$ cat config.mk
export PLATFORM = ihp-sg13g2
export DESIGN_NAME = psi_index_serializer_flat
export DESIGN_NICKNAME = d
export VERILOG_FILES = /design/src/rtl/psi_index_serializer_if.sv /design/src/rtl/psi_index_serializer.sv /design/src/flat_wrapper.sv
export SDC_FILE = /design/constraint.sdc
export NUM_CORES = 1
export LEC_CHECK = 0
export ABC_AREA = 1
export BUFFER_PORTS_ARGS = -buffer_cell sg13g2_buf_2
export CAP_MARGIN = 0
export CELL_PAD_IN_SITES_DETAIL_PLACEMENT = 1
export CELL_PAD_IN_SITES_GLOBAL_PLACEMENT = 1
export CORE_MARGIN = 18
export CORE_UTILIZATION = 44
export DETAILED_ROUTE_END_ITERATION = 7
export PLACE_DENSITY_LB_ADDON = 0.1
export SLEW_MARGIN = 10
export SYNTH_ARGS = -nofsm -noshare
export SYNTH_HDL_FRONTEND = slang
export SYNTH_SLANG_ARGS = --single-unit
$ cat constraint.sdc
create_clock -name clk -period 1.7 [get_ports clk]
set_input_delay 0.17 -clock clk [delete_from_list [all_inputs] [get_ports clk]]
set_output_delay 0.17 -clock clk [all_outputs]
set_load 0.05 [all_outputs]
$ cat src/rtl/psi_index_serializer_if.sv
// Handshake bundle between the PSI bitmap producer, the index serializer and
// the index consumer. The serializer uses the slave view.
interface psi_index_serializer_if #(
  parameter int b = 10,
  parameter int w = 4
);
  logic         in_valid;
  logic         in_ready;
  logic [b-1:0] in_set;
  logic         out_valid;
  logic         out_ready;
  logic [w-1:0] out_idx;
  logic         out_last;
  logic [w:0]   count;
  logic         done;

  modport slave (
    input  in_valid, in_set, out_ready,
    output in_ready, out_valid, out_idx, out_last, count, done
  );

  modport master (
    output in_valid, in_set, out_ready,
    input  in_ready, out_valid, out_idx, out_last, count, done
  );
endinterface

$ cat src/rtl/psi_index_serializer.sv
// Streams the indices of the set bits of a PSI intersection bitmap, lowest
// first, one per accepted beat, and reports the cardinality plus a done pulse.
module psi_index_serializer #(
  parameter int b = 10,
  parameter int w = 4
) (
  input  logic                  clk,
  input  logic                  rst,
  psi_index_serializer_if.slave bus
);

  typedef enum logic [1:0] {
    ST_IDLE = 2'd0,
    ST_SCAN = 2'd1,
    ST_DONE = 2'd2
  } state_t;

  state_t       state_r;
  logic [b-1:0] mask_r;
  logic [w:0]   count_r;
  logic         in_ready_r;
  logic         out_valid_r;
  logic [w-1:0] out_idx_r;
  logic         out_last_r;
  logic         done_r;

  function automatic logic [w-1:0] lowest_idx(input logic [b-1:0] m);
    logic [w-1:0] idx;
    idx = {w{1'b0}};
    for (int i = b - 1; i >= 0; i--) begin
      if (m[i]) idx = w'(i);
    end
    return idx;
  endfunction

  function automatic logic [b-1:0] clear_lowest(input logic [b-1:0] m);
    return m & (m - {{(b-1){1'b0}}, 1'b1});
  endfunction

  function automatic logic single_bit(input logic [b-1:0] m);
    return (m != {b{1'b0}}) && (clear_lowest(m) == {b{1'b0}});
  endfunction

  // Index and last flag are precomputed from the next mask so every output is a flop.
  always_ff @(posedge clk) begin
    if (rst) begin
      state_r     <= ST_IDLE;
      mask_r      <= {b{1'b0}};
      count_r     <= {(w+1){1'b0}};
      in_ready_r  <= 1'b1;
      out_valid_r <= 1'b0;
      out_idx_r   <= {w{1'b0}};
      out_last_r  <= 1'b0;
      done_r      <= 1'b0;
    end else begin
      done_r <= 1'b0;
      case (state_r)
        ST_IDLE: begin
          if (bus.in_valid && in_ready_r) begin
            mask_r     <= bus.in_set;
            count_r    <= {(w+1){1'b0}};
            in_ready_r <= 1'b0;
            if (bus.in_set != {b{1'b0}}) begin
              state_r     <= ST_SCAN;
              out_valid_r <= 1'b1;
              out_idx_r   <= lowest_idx(bus.in_set);
              out_last_r  <= single_bit(bus.in_set);
            end else begin
              state_r <= ST_DONE;
              done_r  <= 1'b1;
            end
          end else begin
            in_ready_r <= 1'b1;
          end
        end
        ST_SCAN: begin
          if (bus.out_ready) begin
            mask_r  <= clear_lowest(mask_r);
            count_r <= count_r + {{w{1'b0}}, 1'b1};
            if (out_last_r) begin
              state_r     <= ST_DONE;
              out_valid_r <= 1'b0;
              out_idx_r   <= {w{1'b0}};
              out_last_r  <= 1'b0;
              done_r      <= 1'b1;
            end else begin
              out_idx_r  <= lowest_idx(clear_lowest(mask_r));
              out_last_r <= single_bit(clear_lowest(mask_r));
            end
          end else begin
            out_valid_r <= 1'b1;
          end
        end
        ST_DONE: begin
          state_r    <= ST_IDLE;
          in_ready_r <= 1'b1;
        end
        default: begin
          state_r     <= ST_IDLE;
          mask_r      <= {b{1'b0}};
          in_ready_r  <= 1'b1;
          out_valid_r <= 1'b0;
          out_idx_r   <= {w{1'b0}};
          out_last_r  <= 1'b0;
        end
      endcase
    end
  end

  assign bus.in_ready  = in_ready_r;
  assign bus.out_valid = out_valid_r;
  assign bus.out_idx   = out_idx_r;
  assign bus.out_last  = out_last_r;
  assign bus.count     = count_r;
  assign bus.done      = done_r;

endmodule

$ cat src/flat_wrapper.sv
// flat-port wrapper written by rule: the top's interface ports become plain ports
module psi_index_serializer_flat 
#(
  parameter int b = 10,
  parameter int w = 4
)
  (clk, rst, bus_in_valid, bus_in_set, bus_out_ready, bus_in_ready, bus_out_valid, bus_out_idx, bus_out_last, bus_count, bus_done);
  psi_index_serializer_if #(.b(b), .w(w)) bus_i ();
  input  logic clk;
  input  logic rst;
  input wire logic [$bits(bus_i.in_valid)-1:0] bus_in_valid;
  input wire logic [$bits(bus_i.in_set)-1:0] bus_in_set;
  input wire logic [$bits(bus_i.out_ready)-1:0] bus_out_ready;
  output wire logic [$bits(bus_i.in_ready)-1:0] bus_in_ready;
  output wire logic [$bits(bus_i.out_valid)-1:0] bus_out_valid;
  output wire logic [$bits(bus_i.out_idx)-1:0] bus_out_idx;
  output wire logic [$bits(bus_i.out_last)-1:0] bus_out_last;
  output wire logic [$bits(bus_i.count)-1:0] bus_count;
  output wire logic [$bits(bus_i.done)-1:0] bus_done;
  assign bus_i.in_valid = bus_in_valid;
  assign bus_i.in_set = bus_in_set;
  assign bus_i.out_ready = bus_out_ready;
  assign bus_in_ready = bus_i.in_ready;
  assign bus_out_valid = bus_i.out_valid;
  assign bus_out_idx = bus_i.out_idx;
  assign bus_out_last = bus_i.out_last;
  assign bus_count = bus_i.count;
  assign bus_done = bus_i.done;
  psi_index_serializer #(.b(b), .w(w)) u_core (.clk(clk), .rst(rst), .bus(bus_i));
endmodule
==> results of run 1 <==
-- through the flow --
stage | std cells | hold WS, ns | worst slack, ns
floorplan | 252 | 0.284 | 0.360
global placement | 282 | 0.297 | 0.243
detailed placement | 282 | 0.316 | 0.186
CTS | 290 | 0.140 | 0.228
global route | 290 | 0.138 | 0.0582
finish | 290 | 0.146 | 0.209
-- layout by cell type (no fill, tap or decap), drive strengths merged --
cell type	instances
nand2b	2
nor2	39
buf	40
o21ai	18
nand4	3
tiehi	25
inv	40
and2	1
a221oi	9
a21oi	25
a21o	1
nor3	11
nor2b	1
nand3	9
xnor2	1
nand2	34
nor4	1
dfrbpq	25
a22oi	5
-- critical path, cell delays in order (launching register included) --
cell and delay, ns:
sg13g2_dfrbpq_1 0.21, sg13g2_nor2_2 0.11, sg13g2_nand4_1 0.20, sg13g2_nor3_2 0.16
sg13g2_nand2_1 0.12, sg13g2_nand2_2 0.07, sg13g2_nand3_1 0.08, sg13g2_nand2_1 0.05
sg13g2_nand2_2 0.05, sg13g2_nand2_2 0.04, sg13g2_nand2_2 0.05, sg13g2_nand2_2 0.03
sg13g2_nand2_2 0.05, sg13g2_nand2_2 0.03, sg13g2_nand2_2 0.05, sg13g2_a21oi_2 0.06
-- how the worst max path moves through the flow --
stage	start	end	slack, ns
2_1_floorplan	u_core.bus.in_ready	u_core.bus.out_idx[0]	0.36
3_3_place_gp	bus_in_set[6]	u_core.bus.out_valid	0.24
5_1_grt	u_core.mask_r[0]	u_core.bus.out_idx[0]	0.06
3_5_place_dp	bus_in_set[6]	u_core.bus.out_idx[0]	0.19
4_1_cts	u_core.mask_r[0]	u_core.bus.out_idx[0]	0.23
6_report	u_core.mask_r[0]	u_core.bus.out_idx[0]	0.21
-- final cells by class --
type	instances	area, sq um
fill	497	2980
multi-input combinational	160	1480
sequential	25	1220
timing repair buffer	35	303
inverter	37	223
tie	25	181
clock buffer	5	72.6
clock inverter	3	16.3
-- state kept, by name, summed over array words and instances, names as in the netlist --
register              flops
u_core.bus.count          5
u_core.bus.out_valid      1
u_core.bus.in_ready       1
u_core.mask_r            10
u_core.state_r            2
u_core.bus.out_last       1
u_core.bus.done           1
u_core.bus.out_idx        4
-- kinds of logic (layout without fill, tap and decap cells) --
group / after synthesis / count (layout) / share of synthesized area, %
AO/OA/AOI/OAI: 58 / 58 / 19.9
XOR/XNOR: 1 / 1 / 0.488
buffers and inverters: 42 / 80 / 8.97
flip-flops: 25 / 25 / 41.2
other: 1 / 25 / 0.244
AND/OR/NAND/NOR: 101 / 101 / 29.2
-- metal layers --
layer / wire (microns) / vias to the layer above
Metal4: 93 / 0
Metal1: - / 876
Metal2: 3630 / 799
Metal5: 0 / -
Metal3: 3350 / 20
-- power groups by stage --
stage | Sequential (mW) | Combinational [mW] | Clock, mW
2_1_floorplan | 0.981 | 0.307 | 0
3_3_place_gp | 0.938 | 0.488 | 0
3_5_place_dp | 0.940 | 0.493 | 0
4_1_cts | 0.927 | 0.496 | 0.269
5_1_grt | 0.933 | 0.557 | 0.299
6_report | 0.926 | 0.501 | 0.264
==> results.txt, run 1 <==
CTS root buf -> sg13g2_buf_4
Final nets -> 303
Number of cells on the worst reg-to-reg path -> 15
Power spent charging and discharging nets -> 532 uW
Pins over their fanout limit -> 0
Worst slew margin relative to its limit -> 90.4%
Vias per cell -> 5.84
Number of search-and-repair iterations in the first detailed-routing pass -> 4
DRT Wirelength -> 7070 microns
Global-route wire length before repair -> 11500 microns
Commonest cells in the netlist -> sg13g2_inv_1 (31), sg13g2_nor2_1 (31), sg13g2_dfrbpq_1 (25)
CP Capture Type -> flop
Hold/Removal Path Class -> input pin to flop
Final core utilization -> 54.0%
Die Outline Area -> 14000 sq um
Diodes inserted -> 0
Routed wire length per instance -> 24.4 microns
CTS tree -> done
Final hold violation count -> 0
DR DRC count -> 0
Metal4 track utilization from global routing -> 0%
Cell taking the most area after synthesis -> sg13g2_dfrbpq_1
Chip Width -> 118 microns
Top-area cell type share of the netlist area -> 41.2%
I/O pin cnt -> 27
Static Leakage -> 169 nW
Critical Setup Path Class -> flop to flop
Post-CTS Setup Inserts -> 0
Top post-synthesis cells by area -> sg13g2_dfrbpq_1 (41%), sg13g2_nor2_1 (7.6%), sg13g2_a21oi_1 (7.3%), sg13g2_inv_1 (5.7%), sg13g2_nand2_1 (5.6%)
Count of hold buffers inserted by post-cts repair -> 0
Share of total power in combinational logic -> 29.6%
Initial cell density of the core -> 45.9%
Sw Share -> 31.4%
Power per Cell Area -> 484 nW/um^2
Via count of the first global-routing pass -> 1861
Clock Tree Buf Depth -> 2
Startpoint Class -> flop
Worst reg2reg path startpoint -> u_core.mask_r[0]
Fraction of final layout cells with drive strength greater than 1 -> 20.3%
Residual antenna-violating net count after detailed routing -> 0
H-tree depth reported by CTS -> 2
Status -> completed
Metal2 layer usage reported by global route -> 18.5%
Portion of total power attributed to sequential cells -> 54.8%
Source-to-sink clock delay at the later pin of the worst-skew pair -> 0.21 ns
Initial drt markers -> 112
Clock-pin slew on the worst setup and hold paths -> 0.06 ns
Count of state elements after synthesis -> 25
Num rows -> 21
Total half-perimeter wirelength after legalization and detailed placement -> 5740 microns
Pin count of the biggest net entering global routing -> 9
Power after layout -> 1.69 mW
Metal3 global-route usage -> 12.2%
Worst Hold Path Cells -> 2
Start point of the worst min-delay path -> rst
Most used DFF post-synth -> sg13g2_dfrbpq_1
Gr busiest metal -> Metal2
Synth Cell Area -> 2970 sq um
Endpoint of the worst hold-timing path -> u_core.mask_r[0]
Total via count in the routed design -> 1695
Final setup fails -> 0
Antenna violations before repair -> 0
Post-Route Skew -> 0.0104 ns
Fmax -> 670 MHz
Gates resized, CTS repair -> 0
Internal cell power -> 1.16 mW
Number of pins with negative max-slew slack in the final report -> 0
Worst reg2reg endpoint -> u_core.bus.out_idx[0]
Arrival time of the worst setup path -> 1.57 ns
Critical path data required time -> 1.78 ns
Area growth, synth to finish -> 17.6%
Clock network power share -> 15.6%
Final setup TNS -> 0 ns
Setup slack of the most critical reg-to-reg path -> 0.21 ns
Synth unique cells -> 26
Cell count after synthesis -> 228
Worst vdd rail ir drop -> 2.64 mV
Cell Area, Placed -> 3410 sq um
Number of buffers created by CTS -> 5
Overall Global Routing Usage -> 7.46%
Number of sinks handled by clock tree synthesis -> 25
Overflow left after global routing -> 0
Proportion of synthesized chip area in sequential cells -> 41.2%
Post-layout instance area -> 3500 sq um
Unrepaired setup endpoints after global routing -> no
Actual transition at the worst max-transition pin -> 0.242 ns
Core outline area -> 6480 sq um
Portion of the clock cycle consumed by the worst path in the final layout -> 87.7%
Number of buffers inserted by port buffering -> 26
Tap cells -> 0
Number of max-capacitance violations reported -> 0
Placer's final routability congestion estimate -> 0.489
Final critical path time including I/O delays and setup -> 1.49 ns
Overall die height -> 118 microns
Maximum fanout along the worst path -> 4
YS warnings -> 1
Synthesized area divided by synthesized cell count -> 13.0 sq um
Power figures use the tool's default switching activity.
==> run 2, diff against run 1 <==
PLACE_DENSITY_LB_ADDON = 0.2   (was 0.1)
==> results.txt, run 2 (synthesized netlist as in run 1, its figures left out) <==
Fraction of final layout cells with drive strength greater than 1 -> 20.1%
CTS root buf -> sg13g2_buf_4
Startpoint Class -> flop
Setup slack of the most critical reg-to-reg path -> 0.19 ns
DRT Wirelength -> 6730 microns
Sw Share -> 30.8%
Critical Setup Path Class -> flop to flop
Number of max-capacitance violations reported -> 0
Highest metal layer with signal wires -> Metal4
Number of search-and-repair iterations in the first detailed-routing pass -> 4
Internal cell power -> 1.16 mW
Arrival time of the worst setup path -> 1.59 ns
Antenna violations before repair -> 0
Total half-perimeter wirelength after legalization and detailed placement -> 5480 microns
Diodes inserted -> 0
Fin Hold WS -> 0.143 ns
Residual antenna-violating net count after detailed routing -> 0
CP Capture Type -> flop
Placer's final routability congestion estimate -> 0.476
Via count of the first global-routing pass -> 1852
Worst reg2reg endpoint -> u_core.bus.out_idx[0]
Area growth, synth to finish -> 17.3%
Final setup TNS -> 0 ns
Core outline area -> 6480 sq um
Start point of the worst min-delay path -> rst
Critical path data required time -> 1.77 ns
Vias per cell -> 5.80
Share of total power in combinational logic -> 29.7%
Tap cells -> 0
Unrepaired setup endpoints after global routing -> no
Clock-pin slew on the worst setup and hold paths -> 0.05 ns
Number of cells on the worst reg-to-reg path -> 15
Commonest cells after routing, fill and taps aside -> sg13g2_inv_1 (34), sg13g2_nor2_1 (31), sg13g2_buf_2 (26)
Die Outline Area -> 14000 sq um
Number of pins with negative max-slew slack in the final report -> 0
Global-route wire length before repair -> 11100 microns
Status -> completed
Post-CTS Setup Inserts -> 0
Portion of the clock cycle consumed by the worst path in the final layout -> 89.0%
Pin count of the biggest net entering global routing -> 9
Count of hold buffers inserted by post-cts repair -> 0
Worst Hold Path Cells -> 2
Overflow left after global routing -> 0
Worst reg2reg path startpoint -> u_core.mask_r[0]
Power spent charging and discharging nets -> 516 uW
Max FFs per register -> 10
Chip Width -> 118 microns
Post-Route Skew -> 0.00713 ns
Number of sinks handled by clock tree synthesis -> 25
H-tree depth reported by CTS -> 2
Initial cell density of the core -> 45.9%
Final hold violation count -> 0
Worst vdd rail ir drop -> 3.75 mV
Pins over their fanout limit -> 0
Final nets -> 302
DR DRC count -> 0
Overall die height -> 118 microns
Power per Cell Area -> 480 nW/um^2
Amount of wire on Metal3 after detailed routing -> 3130 microns
Initial drt markers -> 84
Source-to-sink clock delay at the later pin of the worst-skew pair -> 0.20 ns
Clock network power share -> 14.9%
Final critical path time including I/O delays and setup -> 1.51 ns
Static Leakage -> 167 nW
Actual transition at the worst max-transition pin -> 0.215 ns
Number of buffers created by CTS -> 5
Final setup fails -> 0
Fmax -> 661 MHz
Hold/Removal Path Class -> input pin to flop
Number of buffers inserted by port buffering -> 26
I/O pin cnt -> 27
Register with the most flip-flops -> u_core.mask_r
Length of routed Metal4 wiring -> 107 microns
Metal2 wire length -> 3490 microns
Total via count in the routed design -> 1677
Endpoint of the worst hold-timing path -> u_core.mask_r[4]
Most common library cell in the layout ignoring fill and taps -> sg13g2_inv_1
CTS tree -> done
Clock Tree Buf Depth -> 2
Overall Global Routing Usage -> 7.15%
Maximum fanout along the worst path -> 4
Gates resized, CTS repair -> 0
Num rows -> 21
Portion of total power attributed to sequential cells -> 55.4%
Routed wire length per instance -> 23.3 microns
Worst slew margin relative to its limit -> 91.4%
-- run 2: per-layer routing --
metal / vias up / global-route usage (%)
Metal5: - / 0
Metal4: 0 / 0
Metal3: 17 / 11.6
Metal2: 781 / 17.8
Metal1: 879 / -
-- run 2: worst max-delay path by stage --
stage / end / depth (start not counted) / from / slack [ns]
6_report: u_core.bus.out_idx[0] / 15 / u_core.mask_r[0] / 0.19
5_1_grt: u_core.bus.out_idx[0] / 15 / u_core.mask_r[0] / 0.03
4_1_cts: u_core.bus.out_idx[0] / 15 / u_core.mask_r[0] / 0.20
3_5_place_dp: u_core.bus.out_idx[0] / 15 / u_core.mask_r[1] / 0.23
3_3_place_gp: u_core.bus.out_valid / 12 / bus_in_set[7] / 0.27
2_1_floorplan: u_core.bus.out_idx[0] / 9 / u_core.bus.in_ready / 0.36
-- run 2: layout make-up --
| cell class | count | area (sq um) |
|---|---|---|
| clock buffer | 5 | 72.6 |
| clock inverter | 3 | 16.3 |
| fill | 506 | 2990 |
| inverter | 37 | 223 |
| multi-input combinational | 160 | 1480 |
| sequential | 25 | 1220 |
| tie | 25 | 181 |
| timing repair buffer | 34 | 294 |
-- run 2: power by group through the flow --
stage | logic, mW | registers (mW) | clock network (mW)
2_1_floorplan | 0.307 | 0.981 | 0
3_3_place_gp | 0.482 | 0.938 | 0
3_5_place_dp | 0.490 | 0.941 | 0
4_1_cts | 0.493 | 0.929 | 0.265
5_1_grt | 0.552 | 0.934 | 0.297
6_report | 0.497 | 0.928 | 0.249
-- run 2: through the flow --
step	cells	util (%)	power [mW]	setup slack [ns]	instance area (sq um)
2_1_floorplan	252	-	1.29	0.360	3150
3_5_place_dp	281	52.5	1.43	0.229	3400
4_1_cts	289	53.8	1.69	0.198	3490
6_report	289	53.8	1.67	0.187	3490
5_1_grt	289	53.8	1.78	0.0288	3490
3_3_place_gp	281	52.5	1.42	0.268	3400
-- run 2: worst max-delay path: stages, from the launching register on --
cell             delay [ns]
sg13g2_dfrbpq_1        0.21
sg13g2_nor2_2          0.11
sg13g2_nand4_1         0.19
sg13g2_nor3_2          0.18
sg13g2_nand2_1         0.12
sg13g2_nand2_2         0.07
sg13g2_nand3_1         0.09
sg13g2_nand2_1         0.06
sg13g2_nand2_2         0.05
sg13g2_nand2_2         0.04
sg13g2_nand2_2         0.05
sg13g2_nand2_2         0.04
sg13g2_nand2_2         0.05
sg13g2_nand2_2         0.03
sg13g2_nand2_2         0.05
sg13g2_a21oi_2         0.06
